`src/rtl/pipeline_hazard_ctrl.sv`:
```
// pipeline_hazard_ctrl: stall/flush/bubble sequencer for the IF_ID, ID_EX and
// EX_MEM registers and the PC, with precise exception entry (EPC + cause).
// Optional performance counters are built when HAZARD_PERF_CNT_EN is defined.
module pipeline_hazard_ctrl #(
    parameter logic [31:0] HANDLER_PC   = 32'h0000_0080,
    parameter int unsigned FLUSH_CYCLES = 2,
    parameter int unsigned MEM_TIMEOUT  = 16
) (
    input  logic        clk,
    input  logic        reset,
    input  logic [2:0]  id_rs1,
    input  logic [2:0]  id_rs2,
    input  logic        id_use_rs1,
    input  logic        id_use_rs2,
    input  logic        ex_mem_read,
    input  logic [2:0]  ex_rd_load,
    input  logic        ex_invalid,
    input  logic        ex_cause,
    input  logic [31:0] ex_pc,
    input  logic        mem_busy,
    input  logic [31:0] mem_pc,
    output logic        pc_write,
    output logic        if_write,
    output logic        id_write,
    output logic        exmem_write,
    output logic        ifid_flush,
    output logic        idex_bubble,
    output logic        exmem_bubble,
    output logic        pc_sel,
    output logic [31:0] handler_pc,
    output logic [31:0] epc,
    output logic [1:0]  cause_reg,
    output logic        exc_active
`ifdef HAZARD_PERF_CNT_EN
    ,
    output logic [15:0] stall_cnt,
    output logic [15:0] wait_cnt,
    output logic [7:0]  exc_cnt
`endif
);

    localparam int unsigned TimeoutW = 8;
    localparam int unsigned FlushW   = 4;

    typedef enum logic [1:0] {
        RUN          = 2'd0,
        MEM_WAIT     = 2'd1,
        EXC_FLUSH    = 2'd2,
        EXC_REDIRECT = 2'd3
    } stateT;

    stateT               stateQ;
    stateT               nextState;
    logic [TimeoutW-1:0] timeoutCnt;
    logic [FlushW-1:0]   flushCnt;
    logic                memExc;
    logic                exExc;
    logic                loadUse;
    logic                runLike;
    logic                timeoutHit;
    logic                flushDone;

    assign handler_pc = HANDLER_PC;

    // Hazard and counter-terminal decodes shared by the FSM and datapath
    assign loadUse    = ex_mem_read &
                        ((id_use_rs1 & (id_rs1 == ex_rd_load)) |
                         (id_use_rs2 & (id_rs2 == ex_rd_load)));
    assign runLike    = (stateQ == RUN) || (stateQ == MEM_WAIT);
    assign timeoutHit = (timeoutCnt == TimeoutW'(MEM_TIMEOUT - 1));
    assign flushDone  = (flushCnt == FlushW'(FLUSH_CYCLES - 1));

    // State register
    always_ff @(posedge clk or negedge reset) begin
        if (!reset) begin
            stateQ <= RUN;
        end else begin
            stateQ <= nextState;
        end
    end

    // Next-state logic; MEM_WAIT with memory ready behaves exactly like RUN
    always_comb begin
        nextState = stateQ;
        memExc    = 1'b0;
        exExc     = 1'b0;
        case (stateQ)
            RUN, MEM_WAIT: begin
                if (mem_busy) begin
                    if (timeoutHit) begin
                        memExc    = 1'b1;
                        nextState = EXC_FLUSH;
                    end else begin
                        nextState = MEM_WAIT;
                    end
                end else if (ex_invalid) begin
                    exExc     = 1'b1;
                    nextState = EXC_FLUSH;
                end else begin
                    nextState = RUN;
                end
            end
            EXC_FLUSH: begin
                if (flushDone) begin
                    nextState = EXC_REDIRECT;
                end
            end
            EXC_REDIRECT: nextState = RUN;
            default:      nextState = RUN;
        endcase
    end

    // Pipeline control outputs, all forced low while reset is asserted
    always_comb begin
        pc_write     = 1'b0;
        if_write     = 1'b0;
        id_write     = 1'b0;
        exmem_write  = 1'b0;
        ifid_flush   = 1'b0;
        idex_bubble  = 1'b0;
        exmem_bubble = 1'b0;
        pc_sel       = 1'b0;
        exc_active   = 1'b0;
        if (reset) begin
            case (stateQ)
                RUN, MEM_WAIT: begin
                    if (mem_busy) begin
                        pc_write = 1'b0;
                    end else if (ex_invalid) begin
                        id_write     = 1'b1;
                        exmem_write  = 1'b1;
                        ifid_flush   = 1'b1;
                        idex_bubble  = 1'b1;
                        exmem_bubble = 1'b1;
                    end else if (loadUse) begin
                        id_write    = 1'b1;
                        exmem_write = 1'b1;
                        idex_bubble = 1'b1;
                    end else begin
                        pc_write    = 1'b1;
                        if_write    = 1'b1;
                        id_write    = 1'b1;
                        exmem_write = 1'b1;
                    end
                end
                EXC_FLUSH: begin
                    id_write     = 1'b1;
                    exmem_write  = 1'b1;
                    ifid_flush   = 1'b1;
                    idex_bubble  = 1'b1;
                    exmem_bubble = 1'b1;
                    exc_active   = 1'b1;
                end
                EXC_REDIRECT: begin
                    pc_write    = 1'b1;
                    if_write    = 1'b1;
                    id_write    = 1'b1;
                    exmem_write = 1'b1;
                    ifid_flush  = 1'b1;
                    pc_sel      = 1'b1;
                    exc_active  = 1'b1;
                end
                default: pc_write = 1'b0;
            endcase
        end
    end

    // Timeout/flush counters and exception capture
    always_ff @(posedge clk or negedge reset) begin
        if (!reset) begin
            timeoutCnt <= '0;
            flushCnt   <= '0;
            epc        <= '0;
            cause_reg  <= 2'b00;
        end else begin
            timeoutCnt <= (runLike && mem_busy && !timeoutHit) ?
                          timeoutCnt + TimeoutW'(1) : '0;
            flushCnt   <= (stateQ == EXC_FLUSH && !flushDone) ?
                          flushCnt + FlushW'(1) : '0;
            if (memExc) begin
                epc       <= mem_pc;
                cause_reg <= 2'b10;
            end else if (exExc) begin
                epc       <= ex_pc;
                cause_reg <= {ex_cause, 1'b1};
            end
        end
    end

`ifdef HAZARD_PERF_CNT_EN
    logic stallNow;
    logic excEntry;

    assign stallNow = runLike & ~mem_busy & ~ex_invalid & loadUse;
    assign excEntry = memExc | exExc;

    // Saturating event counters
    always_ff @(posedge clk or negedge reset) begin
        if (!reset) begin
            stall_cnt <= '0;
            wait_cnt  <= '0;
            exc_cnt   <= '0;
        end else begin
            if (stallNow && stall_cnt != 16'hFFFF) begin
                stall_cnt <= stall_cnt + 16'd1;
            end
            if (stateQ == MEM_WAIT && wait_cnt != 16'hFFFF) begin
                wait_cnt <= wait_cnt + 16'd1;
            end
            if (excEntry && exc_cnt != 8'hFF) begin
                exc_cnt <= exc_cnt + 8'd1;
            end
        end
    end
`endif

endmodule

```
`config.mk`:
```
export PLATFORM = asap7
export DESIGN_NAME = pipeline_hazard_ctrl
export DESIGN_NICKNAME = d
export VERILOG_FILES = /design/src/rtl/pipeline_hazard_ctrl.sv
export SDC_FILE = /design/constraint.sdc
export NUM_CORES = 1
export LEC_CHECK = 0
export BUFFER_PORTS_ARGS = -buffer_cell BUFx2_ASAP7_75t_R
export CORE_ASPECT_RATIO = 1.5
export CORE_MARGIN = 2.5
export CORE_UTILIZATION = 54
export CORNER = BC
export CTS_BUF_LIST = BUFx8_ASAP7_75t_R
export DETAILED_ROUTE_END_ITERATION = 8
export PLACE_DENSITY_LB_ADDON = 0.25
export SYNTH_ARGS = -nofsm -noshare
export SYNTH_HDL_FRONTEND = slang
export SYNTH_SLANG_ARGS = --single-unit
```
`constraint.sdc`:
```
# times in ps, capacitances in fF
create_clock -name clk -period 520 [get_ports clk]
set_clock_uncertainty 10 [all_clocks]
set_input_delay 26 -clock clk [delete_from_list [all_inputs] [get_ports clk]]
set_output_delay 26 -clock clk [all_outputs]
set_load 0.5 [all_outputs]
```
Yosys cells after proc, flatten, opt, wreduce, memory -nomap -nowiden
Index checks and enable logic that the tools add are counted.
{ "op_classes": {"addsub": 2, "n_mul": 0, "div": 0, "n_lt_le_gt_ge": 0, "eq_ne": 8, "shift": 0, "n_mux": 38, "bitwise": 4, "n_reduce_logical": 10} }
{ "op_table": {"columns": ["cell", "n"], "rows": [
  ["$mux 32", 2],
  ["$mux 1", 22],
  ["$mux 2", 6],
  ["$pmux 1 s2", 5],
  ["$add 8x1->8 const B", 1],
  ["$eq 8x4->1 const B", 1],
  ["$mux 8", 1],
  ["$eq 3x3->1", 2],
  ["$pmux 2 s3", 1],
  ["$add 4x1->4 const B", 1],
  ["$eq 2x2->1 const B", 2],
  ["$eq 4x1->1 const B", 1],
  ["$mux 4", 1],
  ["$reduce_or 2->1", 2],
  ["$and 1x1->1", 3],
  ["$logic_and 1x1->1", 3],
  ["$eq 2x1->1 const B", 1],
  ["$logic_not 1->1", 2],
  ["$logic_not 2->1", 1],
  ["$ne 2x2->1 const B", 1],
  ["$reduce_bool 2->1", 1],
  ["$logic_or 1x1->1", 1],
  ["$or 1x1->1", 1]
]} }
{ "totals": {"register_bits": 48, "latch_bits": 0, "ram_bits": 0, "rom_bits": 0, "inputBits": 81, "out_inout_bits": 75, "word_cells": 67, "memories": 0} }

Logic depth before layout (Yosys ltp)
Gate-level depths: netlist of run 1.
{ "depth": {"ltp_word": 9, "mapped_depth": 6, "depth_no_buf": 4} }

Worst setup path after synthesis of run 1
OpenSTA, ideal clock, no wires.
{ "synth_path": {"kind": "register to register", "start": "reg timeoutCnt[0]", "end": "reg epc[20]", "setup_ps": 14.6, "arrival_ps": 171.0, "t_required_ps": 495.4, "path_slack_ps": 324.4, "path_stages_with_launch": 6, "path_buffers": 1, "synth_period_minus_slack_ps": 195.6, "path_cell_list": "DFFASRHQNx1 -> OR4x2 -> NOR3x2 -> BUFx6f -> AO221x1 -> OA21x2"} }
{ "synth_via": {"elab_chain_len": 5, "word_cells_on_any_way": 6, "classes_between": "eq/ne (1); mux (4); reduce/logical (1)"} }
{ "synth_rtl": {"columns": ["item", "line_no", "rtl"], "rows": [
  ["start: declaration", "54", "logic [TimeoutW-1:0] timeoutCnt;"],
  ["start signal: assignment", "176", "timeoutCnt <= (runLike && mem_busy && !timeoutHit) ?"],
  ["$eq 8x4->1 (*)", "70", "assign timeoutHit = (timeoutCnt == TimeoutW'(MEM_TIMEOUT - 1));"],
  ["$mux 1 (*)", "90", "if (timeoutHit) begin"],
  ["$mux 1 (*)", "89", "if (mem_busy) begin"],
  ["$mux 1 (*)", "87", "case (stateQ)"],
  ["$mux 32 / $reduce_bool 2->1 (equally long branches)", null, null],
  ["end signal: assignment", "181", "epc <= mem_pc;"],
  ["end signal: assignment", "184", "epc <= ex_pc;"],
  ["end: declaration", "31", "output logic [31:0] epc,"]
]} }
Every way passes the cells marked *; elsewhere a longest branch is shown, timed or not.
A chain may end at the register's enable or synchronous reset.

Worst setup path in the final report of run 1
{ "layout_path": {"start": "in mem_busy", "end": "out exmem_bubble"} }
{ "layout_via": {"elab_chain_len": 3} }
{ "layout_rtl": {"columns": ["item", "line_no", "rtl"], "rows": [
  ["start: declaration", "20", "input logic mem_busy,"],
  ["$mux 1", "127", "if (mem_busy) begin"],
  ["$pmux 1 s2", "125", "case (stateQ)"],
  ["$mux 1", "124", "if (reset) begin"],
  ["end: declaration", "28", "output logic exmem_bubble,"]
]} }
No other way between the ends.

==> qor.yml, run 1 <==
status: "finished, final reports clean"
synth_cell_types: 32
r2r-start: "timeoutCnt[0]"
place.gp.congestion: 0.545
startpoint: "mem_busy"
area_growth_pct: 31.5
fin_crit_ps: 258
wl_m3_um: 566
synth_top_cell_area_share_pct: 41.9
clock_latency_ps: 37
maxSlewHeadroom_pct: 41.7
num_rows: 39
n_antenna_cell: 0
grt_pass1_vias: 3521
ys_warn_count: 1
synthCells: 313
hold_start: "mem_pc[15]"
worstPathRequired_ps: 484
wl_m2_um: 371
path_common_cell: "BUFx2"
grt_overflow: 0
finalSetupViolCount: 0
worstSetupEndpointType: "primary output"
ys_ff_latch: 48
dr.first_iter.drc_count: 156
drive_gt1_share_pct: 46.5
layoutNonFillerInstCount: 577
cts_tree: "built"
peakVddDrop_v: 0.00299
synth_compound_gate_area_share_pct: 21.3
core_um2: 76.2
cp_cell_sequence: "BUFx2 > BUFx2 > INVx1 > AND3x1 > OR2x2 > AND2x2 > BUFx2"
wl_m4_um: 232
largest_reg_flops: 32
crit_path_start_kind: "primary input"
synth_comb_area_leader: "compound AO/OA/AOI/OAI gates"
clk_path_buf_depth: 2
crit-reg2reg-capture: "epc[24]"
fin_crit_sh_pct: 49.7
viasPerCell: 6.46
worst-r2r-cell-count: 4
die_y_um: 16.0
synth-simple-area-share_pct: 18.3
cpPeakStageDelay_ps: 71
numPortBuffers: 123
cap_violations: 0
postSynthAreaPerCell_um2: 0.139
cts_buffers: 5
top_register: "epc"
leakage_nw: 25.7
cp-endpoint: "exmem_bubble"
ant_nets: 0
total_power_mw: 0.619
drv_slew: 0
place_ws_ps: 265
grt_pass1_wl_um: 1940
timing.setup.tns_ps: 0
wl_per_cell_um: 2.27
initial_utilization_pct: 56.9
path_clk_slew_ps: 13
hold_ws_ps: 4.35
cts-root-buf: "BUFx8"
setup_ws_ps: 262
synth.area.top_cells: "DFFASRHQNx1, AO221x1, BUFx2, AND4x1, OA21x2"
dp_cells: 535
dieWidth_um: 12.3
rrSetupSlack_ps: 263
largestRegisters: "epc: 32 flops, timeoutCnt: 8 flops, flushCnt: 4 flops"
drc: 0
final-hold-violation-count: 0
dr_total_vias: 3726
worst-path-max-fanout: 32
drt_pass1_iterations: 4
rsz0062_at_grt: "no"
hp-class: "primary input to flop"
grt_start_max_net_pins: 57
fin_nets: 579
synth_area_leader_cell: "DFFASRHQNx1"
max_slew.worst_pin.slew_ps: 186
fillers: 434
arrival_ps: 222
synthAdderAreaFrac_pct: 0
place_hpwl_um: 991
track_usage_pct: 7.83
htreeDepth: 2
critPathKind: "primary input to primary output"
slowest_stage: "INVx1"
dieArea_um2: 197
powerDensity_mw_per_mm2: 10900
synthXorXnorAreaFrac_pct: 3.33
ys_seq_area_share_pct: 41.9
drt_wl_total_um: 1310
synthesis.area_um2: 43.4
clkSinkCount: 48
io_pins: 156
max_freq_ghz: 3.87
cell families (layout without fill, tap and decap cells):
kind of cell | after synthesis | in the layout
buffers and inverters | 98 | 206
AOI/OAI and AO/OA | 76 | 76
and+or+nand+nor | 80 | 80
other | 2 | 80
DFF | 48 | 48
xor gates and xnor gates | 9 | 9
layout make-up:
type	count	area [um^2]	area share [%]
Multi-Input combinational cell	165	18.6	32.7
Sequential cell	48	18.2	31.9
Timing Repair Buffer	158	11.5	20.2
Tie cell	80	3.50	6.13
Tap cell	78	2.27	3.99
Inverter	40	1.76	3.09
Clock buffer	6	1.05	1.84
Clock inverter	2	0.0875	0.153
what timing repair did:
item                      CTS  global route
hold buffers               34             0
hold endpoints to repair   34             0
gates resized for setup     0             0
setup buffers               0             0
where the power goes:
part | leakage [nW] | internal [mW] | switching (mW) | total (mW)
Combinational | 19.3 | 0.168 | 0.130 | 0.298
Sequential | 5.37 | 0.198 | 0.0245 | 0.223
Clock | 0.946 | 0.0532 | 0.0455 | 0.0986
Total | 25.7 | 0.419 | 0.200 | 0.619
per-layer routing:
metal,part of all wire [%],vias up,track usage (%)
M1,-,1362,-
M2,28,1896,13.8
M3,43,368,14.5
M4,18,96,5.37
M5,11,2,5.15
M6,0,2,0
M7,0,-,0
layout by cell type, fill, tap and decap left out, types with 4 or more instances in the layout:
master       Yosys  layout
BUFx2           49     157
TIEHIx1          1      49
DFFASRHQNx1     48      48
INVx1           39      41
AND4x1          33      33
OA21x2          33      33
TIELOx1          1      31
AO221x1         26      26
AND3x1          13      13
AND2x2          10      10
NAND2x1          8       8
AO21x1           6       6
XNOR2x2          6       6
BUFx8            0       6
AO221x2          4       4
synth_stat cells, drive strengths merged:
master / instances
AOI211: 1
OA22: 1
AND2: 10
NOR3: 1
AND3: 13
BUF: 58
AND4: 33
OR2: 3
TIELO: 1
OAI21: 3
INV: 40
AO221: 30
AO21: 6
DFFASRHQN: 48
NOR2: 2
TIEHI: 1
OR4: 5
OR3: 4
NAND2: 9
XOR2: 3
AO32: 1
XNOR2: 6
OA21: 33
OA211: 1
how the worst min path moves through the flow:
stage          cells after the start      endpoint
2_1_floorplan                      0  cause_reg[0]
3_3_place_gp                       2       epc[15]
3_5_place_dp                       2       epc[30]
4_1_cts                            3       epc[15]
5_1_grt                            3       epc[16]
6_report                           3       epc[15]
per-stage QoR:
step | util (%) | area (um^2)
2_1_floorplan | - | 46.8
3_3_place_gp | 70.1 | 53.4
3_5_place_dp | 70.1 | 53.4
4_1_cts | 74.9 | 57.0
5_1_grt | 74.9 | 57.0
6_report | 74.9 | 57.0
critical path: cells and delay by family:
| family | cells | cell delay [ps] |
|---|---|---|
| simple gates | 3 | 79 |
| buf+inv | 4 | 115 |
(Power assumes the default switching activity.)
==> run 2, diff against run 1 <==
- ABC_AREA: default -> 1
- CORE_UTILIZATION: 54 -> 52
- clock period: 520 -> 250 ps (I/O delays scaled with it)
==> run 2 against run 1 <==
  * The flow now finishes with violations (hold timing)
  * Total power grew 120%
  * Worst hold slack got worse by 4.5 ps
  * Clock power rose by 110%
  * Via count is 12% higher
  * Critical path depth grew 1
  * First-iteration DRC count shrank 63%
  * Critical path type is now flop to flop
  * Largest power group unchanged
==> qor.yml, run 2 <==
layout_common_cells: "BUFx2, INVx1, TIEHIx1, DFFASRHQNx1, NAND2x1"  # was BUFx2, TIEHIx1, DFFASRHQNx1, INVx1
cap_violations: 0  # unchanged
cts-root-buf: "BUFx8"  # unchanged
htreeDepth: 2  # unchanged
worstPathRequired_ps: 265  # was 484 ps
clk_path_buf_depth: 2  # unchanged
ys.flop_type: "DFFASRHQNx1"  # unchanged
rsz0062_at_grt: "no"  # unchanged
dp_cells: 651  # was 535
worstSetupEndpointType: "flop"  # was primary output
worst-r2r-cell-count: 8  # was 4
synthTopCellsByCount: "INVx1, DFFASRHQNx1, NAND2x1"  # was BUFx2, DFFASRHQNx1, INVx1
final-hold-violation-count: 2  # was 0
max_freq_ghz: 4.26
wl_m2_um: 394  # was 371 um
hold_start: "ex_pc[28]"  # was mem_pc[15]
place_hpwl_um: 1080  # was 991 um
wl_m4_um: 222  # was 232 um
drive_gt1_share_pct: 45.0  # was 46.5%
fin_crit_ps: 235
cts_tree: "built"  # unchanged
synth_area_leader_cell: "DFFASRHQNx1"  # unchanged
r2r-start: "timeoutCnt[0]"  # unchanged
fin_crit_sh_pct: 93.8
critPathKind: "flop to flop"  # was primary input to primary output
ys_warn_count: 1  # unchanged
n_antenna_cell: 0  # unchanged
drc: 0  # unchanged
drv_slew: 0  # unchanged
viasPerCell: 5.46  # was 6.46
hp-class: "primary input to flop"  # unchanged
worst-path-max-fanout: 33  # was 32
leakage_nw: 36.1  # was 25.7 nW
peakVddDrop_v: 0.00459  # was 0.00299 V
final_common_cell: "BUFx2"  # unchanged
clkSinkCount: 48  # unchanged
cts_resized: 0  # unchanged
cts_buffers: 5  # unchanged
die_y_um: 17.1  # was 16.0 um
synth_cell_types: 28  # was 32
wl_m3_um: 660  # was 566 um
hold_end: "epc[28]"  # was epc[15]
grt_start_max_net_pins: 47  # was 57
synth-async-reset-ratio_pct: 100  # unchanged
synthesis.area_um2: 50.6  # was 43.4 um^2
path_clk_slew_ps: 14  # was 13 ps
largest_reg_flops: 32  # unchanged
ant_nets: 0  # unchanged
num_rows: 44  # was 39
ys_seq_area_share_pct: 35.9  # was 41.9%
grt_pass1_wl_um: 2190  # was 1940 um
grt_pass1_vias: 4251  # was 3521
crit_path_start_kind: "flop"  # was primary input
grt_overflow: 0  # unchanged
clock_latency_ps: 38  # was 37 ps
ys_ff_latch: 48  # unchanged
drt_pass1_iterations: 3  # was 4
maxSlewHeadroom_pct: 65.2  # was 41.7%
initial_utilization_pct: 53.3  # was 56.9%
status: "finished with violations"  # was finished, final reports clean
synth_top_cell_area_share_pct: 35.9  # was 41.9%
failed_checks: "hold timing"
wl_per_cell_um: 1.84  # was 2.27 um
drt_wl_total_um: 1400  # was 1310 um
hold_ws_ps: -0.151  # was 4.35 ps
rrSetupSlack_ps: 15  # was 263 ps
dr_total_vias: 4159  # was 3726
numPortBuffers: 123  # unchanged
arrival_ps: 249  # was 222 ps
fin_nets: 754  # was 579
crit-reg2reg-capture: "epc[23]"  # was epc[24]
layoutNonFillerInstCount: 762  # was 577
synthCells: 406  # was 313
largestRegisters: "epc: 32 flops, timeoutCnt: 8 flops, flushCnt: 4 flops"  # unchanged
synth.area.top_cells: "DFFASRHQNx1, OAI21x1, AOI21x1, NAND2x1, NOR2x1"  # was DFFASRHQNx1, AO221x1, BUFx2, AND4x1, OA21x2
synth_most_common_cell: "INVx1"  # was BUFx2
place.gp.congestion: 0.543  # was 0.545
utilization_pct: 74.4  # was 74.9%
io_pins: 156  # unchanged
timing.setup.tns_ps: 0  # unchanged
total_power_mw: 1.38  # was 0.619 mW
dieArea_um2: 223  # was 197 um^2
finalSetupViolCount: 0  # unchanged
max_slew.worst_pin.slew_ps: 112  # was 186 ps
whs_path_depth: 5  # was 3
area_growth_pct: 39.6  # was 31.5%
dr.first_iter.drc_count: 57  # was 156
dieWidth_um: 13.1  # was 12.3 um
postSynthAreaPerCell_um2: 0.125  # was 0.139 um^2
track_usage_pct: 7.81  # was 7.83%
top_register: "epc"  # unchanged
core_um2: 94.9  # was 76.2 um^2
powerDensity_mw_per_mm2: 19500  # was 10900 mW/mm^2
run 2: changes by cell type after synthesis, sizes merged, moves of 4 or more:
cell   before  now
NAND3       0    4
AO21        6    2
INV        40   61
OA21       33    3
OR4         5    1
NAND2       9   50
AND2       10   40
NOR2        2   46
AO221      30    0
BUF        58   52
AOI21       0   36
AND4       33    0
OAI21       3   39
run 2: worst max-delay path, stage by stage, from the launching register on:
cell and delay, ps:
DFFASRHQNx1 57, NOR2x2 17, NAND3x2 22, NOR2x2 18
NAND3x2 12, BUFx6f 30, NOR2x1 17, OAI21x1 12
BUFx2 14
run 2: what timing repair did:
action                                 4_1_cts  5_1_grt
endpoints found under the hold margin       35        0
hold buffers                               103        0
setup buffers                                0        0
run 2: cell type report:
| cell class | instances | area [um^2] |
|---|---|---|
| multi-input cells | 243 | 25.3 |
| fillers | 503 | 24.3 |
| flip-flops and latches | 48 | 18.2 |
| repair buffers | 234 | 17.3 |
| tie cells | 80 | 3.50 |
| inverters | 61 | 2.68 |
| well taps | 88 | 2.57 |
| clock buffers | 6 | 1.05 |
| clock inverters | 2 | 0.0875 |
run 2: power breakdown:
part | switching (mW) | internal (mW)
clock network | 0.0926 | 0.111
registers | 0.0491 | 0.402
logic | 0.364 | 0.358
total | 0.505 | 0.870
run 2: cells by family (layout without fill, tap and decap cells):
| logic type | Yosys count | count (layout) | synth area share, % |
|---|---|---|---|
| flops | 48 | 48 | 35.9 |
| buf+inv | 113 | 303 | 13.9 |
| compound gates | 81 | 81 | 18.5 |
| simple gates | 153 | 153 | 28.6 |
| xor+xnor | 9 | 9 | 2.85 |
| other cells | 2 | 80 | 0.173 |
run 2: per-stage QoR:
stage	instance area, um^2	setup WS (ps)
after global routing	70.7	7.28
after CTS	70.7	21.1
after detailed placement	62.0	35.7
after global placement	62.0	41.7
final	70.7	15.5
after floorplan	54.0	47.8
run 2: worst max-delay path by stage:
stage,from,to,slack (ps),cells after the start
after floorplan,timeoutCnt[0],epc[0],48,7
after global placement,timeoutCnt[0],epc[6],42,7
after detailed placement,timeoutCnt[0],epc[27],36,7
after CTS,timeoutCnt[0],epc[27],21,8
after global routing,timeoutCnt[0],epc[27],7,8
final,timeoutCnt[0],epc[23],15,8
run 2: metal layers:
metal	GRT usage [%]	vias to the layer above	part of all wire, %
M1	-	1654	-
M6	0	0	0
M4	5.26	91	16
M2	13.2	2123	28
M7	0	-	0
M5	4.03	0	8.9
M3	15.8	291	47
==> run 3, diff against run 2 <==
- CORE_UTILIZATION: 52 -> 47
==> run 3 against run 2 <==
  * The run now ends clean
  * Maximum frequency shrank 0.54%
  * Die area grew 7.0%
  * Global-route usage shrank 0.55 points
  * Clock-buffer cell count is the same
  * Critical path type unchanged
  * Combinational power grew 2%
  * Non-clock buffer count grew 8
  * Via count grew 1.3%
  * Sequential share of layout area shrank 0.28 points
  * Cell count grew 1.6%
  * Worst hold slack gained 0.80 ps
  * Sequential power shrank 0.9%
  * Worst setup slack lost 1.3 ps
==> qor.yml, run 3 (synthesis gave the netlist of run 2 again) <==
worst-path-max-fanout: 12  # was 33
viasPerCell: 5.45  # was 5.46
startpoint: "timeoutCnt[0]"  # unchanged
dieArea_um2: 239  # was 223 um^2
cts_tree: "built"  # unchanged
fin_crit_sh_pct: 94.3  # was 93.8%
grt_overflow: 0  # unchanged
place_hpwl_um: 1110  # was 1080 um
grt_pass1_vias: 4416  # was 4251
drt_wl_total_um: 1440  # was 1400 um
numPortBuffers: 123  # unchanged
worst-r2r-cell-count: 8  # unchanged
finalSetupViolCount: 0  # unchanged
cts_buffers: 5  # unchanged
cap_violations: 0  # unchanged
setup_ws_ps: 14.2  # was 15.5 ps
largest_reg_flops: 32  # unchanged
dieWidth_um: 13.5  # was 13.1 um
hold_ws_ps: 0.646  # was -0.151 ps
critPathKind: "flop to flop"  # unchanged
ant_nets: 0  # unchanged
regArea_um2: 18.2  # unchanged
grt_start_max_net_pins: 49  # was 47
grt_pass1_wl_um: 2210  # was 2190 um
largestRegisters: "epc: 32 flops, timeoutCnt: 8 flops, flushCnt: 4 flops"  # unchanged
clock_latency_ps: 38  # about the same
powerDensity_mw_per_mm2: 19500  # about the same
final-hold-violation-count: 0  # was 2
clk_path_buf_depth: 2  # unchanged
multi_input_area_um2: 25.3  # unchanged
maxSlewHeadroom_pct: 62.2  # was 65.2%
dr_total_vias: 4215  # was 4159
worstPathRequired_ps: 265  # about the same
leakage_nw: 36.8  # was 36.1 nW
layoutNonFillerInstCount: 774  # was 762
drt_pass1_iterations: 4  # was 3
place_ws_ps: 32.4  # was 35.7 ps
rsz0062_at_grt: "no"  # unchanged
cts_setup_buffers: 0  # unchanged
r2r-start: "timeoutCnt[0]"  # unchanged
final_common_cell: "BUFx2"  # unchanged
fillers: 571  # was 503
area_growth_pct: 41.2  # was 39.6%
dr.first_iter.drc_count: 58  # was 57
cts-root-buf: "BUFx8"  # unchanged
io_pins: 156  # unchanged
cp-endpoint: "epc[16]"  # was epc[23]
wl_per_cell_um: 1.86  # was 1.84 um
worstSetupEndpointType: "flop"  # unchanged
max_freq_ghz: 4.24  # was 4.26 GHz
fin_crit_ps: 236  # was 235 ps
peakVddDrop_v: 0.00468  # was 0.00459 V
track_usage_pct: 7.26  # was 7.81%
status: "finished, final reports clean"  # was finished with violations
core_um2: 105  # was 94.9 um^2
rrSetupSlack_ps: 14  # was 15 ps
place.gp.congestion: 0.556  # was 0.543
timing.setup.tns_ps: 0  # unchanged
num_rows: 46  # was 44
arrival_ps: 250  # was 249 ps
crit_path_start_kind: "flop"  # unchanged
drv_slew: 0  # unchanged
max_slew.worst_pin.slew_ps: 121  # was 112 ps
drive_gt1_share_pct: 45.7  # was 45.0%
cts_resized: 0  # unchanged
clkSinkCount: 48  # unchanged
path_clk_slew_ps: 14  # about the same
drc: 0  # unchanged
top_register: "epc"  # unchanged
initial_utilization_pct: 48.4  # was 53.3%
n_antenna_cell: 0  # unchanged
layout_common_cells: "BUFx2, INVx1, TIEHIx1, DFFASRHQNx1, NAND2x1"  # unchanged
die_y_um: 17.7  # was 17.1 um
fin_nets: 762  # was 754
htreeDepth: 2  # unchanged
dp_cells: 658  # was 651
hp-class: "primary input to flop"  # unchanged
crit-reg2reg-capture: "epc[16]"  # was epc[23]
[run 3: cell type report]
class                           instances  share of cell area [%]
Multi-Input combinational cell        243                    35.4
Sequential cell                        48                    25.5
Timing Repair Buffer                  242                    25.1
Tie cell                               80                    4.90
Inverter                               61                    3.75
Tap cell                               92                    3.75
Clock buffer                            6                    1.47
Clock inverter                          2                   0.184
[run 3: critical path: stages (launching register included)]
cell         delay [ps]
DFFASRHQNx1          57
NOR2x2               17
NAND3x2              22
NOR2x2               17
NAND3x2              30
BUFx6f               26
NOR2x1               11
OAI21x1              10
BUFx2                14
[run 3: metrics by stage]
step	total power [mW]	util, %	cell area [um^2]
detailed placement	1.07	59.6	62.4
global placement	1.07	59.6	62.4
finish	1.39	68.3	71.5
floorplan	0.891	-	54.0
global route	1.45	68.3	71.5
CTS	1.40	68.2	71.3
[run 3: timing repair]
item,CTS,global route
setup endpoints to repair,0,0
hold buffers,106,2
endpoints found under the hold margin,33,4
[run 3: worst min-delay path by stage]
| stage | startpoint | to | slack [ps] | depth (start not counted) |
|---|---|---|---|---|
| CTS | ex_pc[21] | epc[21] | 0.01 | 5 |
| floorplan | reset | cause_reg[0] | -14 | 0 |
| detailed placement | ex_cause | cause_reg[1] | 18 | 3 |
| finish | ex_pc[2] | epc[2] | 0.6 | 5 |
| global route | ex_pc[4] | epc[4] | 0.1 | 5 |
| global placement | ex_cause | cause_reg[1] | 18 | 3 |
[run 3: layer usage]
metal	up-vias	routed length [um]	track usage, %
M6	4	0	0.0780
M4	91	208	4.58
M5	6	115	3.90
M2	2167	402	11.8
M3	277	713	15.2
M1	1670	-	-
M7	-	0	0
[run 3: power breakdown]
| group | total [mW] | leakage [nW] | switching [mW] | internal (mW) |
|---|---|---|---|---|
| clock | 0.211 | 0.995 | 0.0991 | 0.112 |
| sequential | 0.447 | 5.35 | 0.0446 | 0.402 |
| combinational | 0.733 | 30.5 | 0.371 | 0.362 |
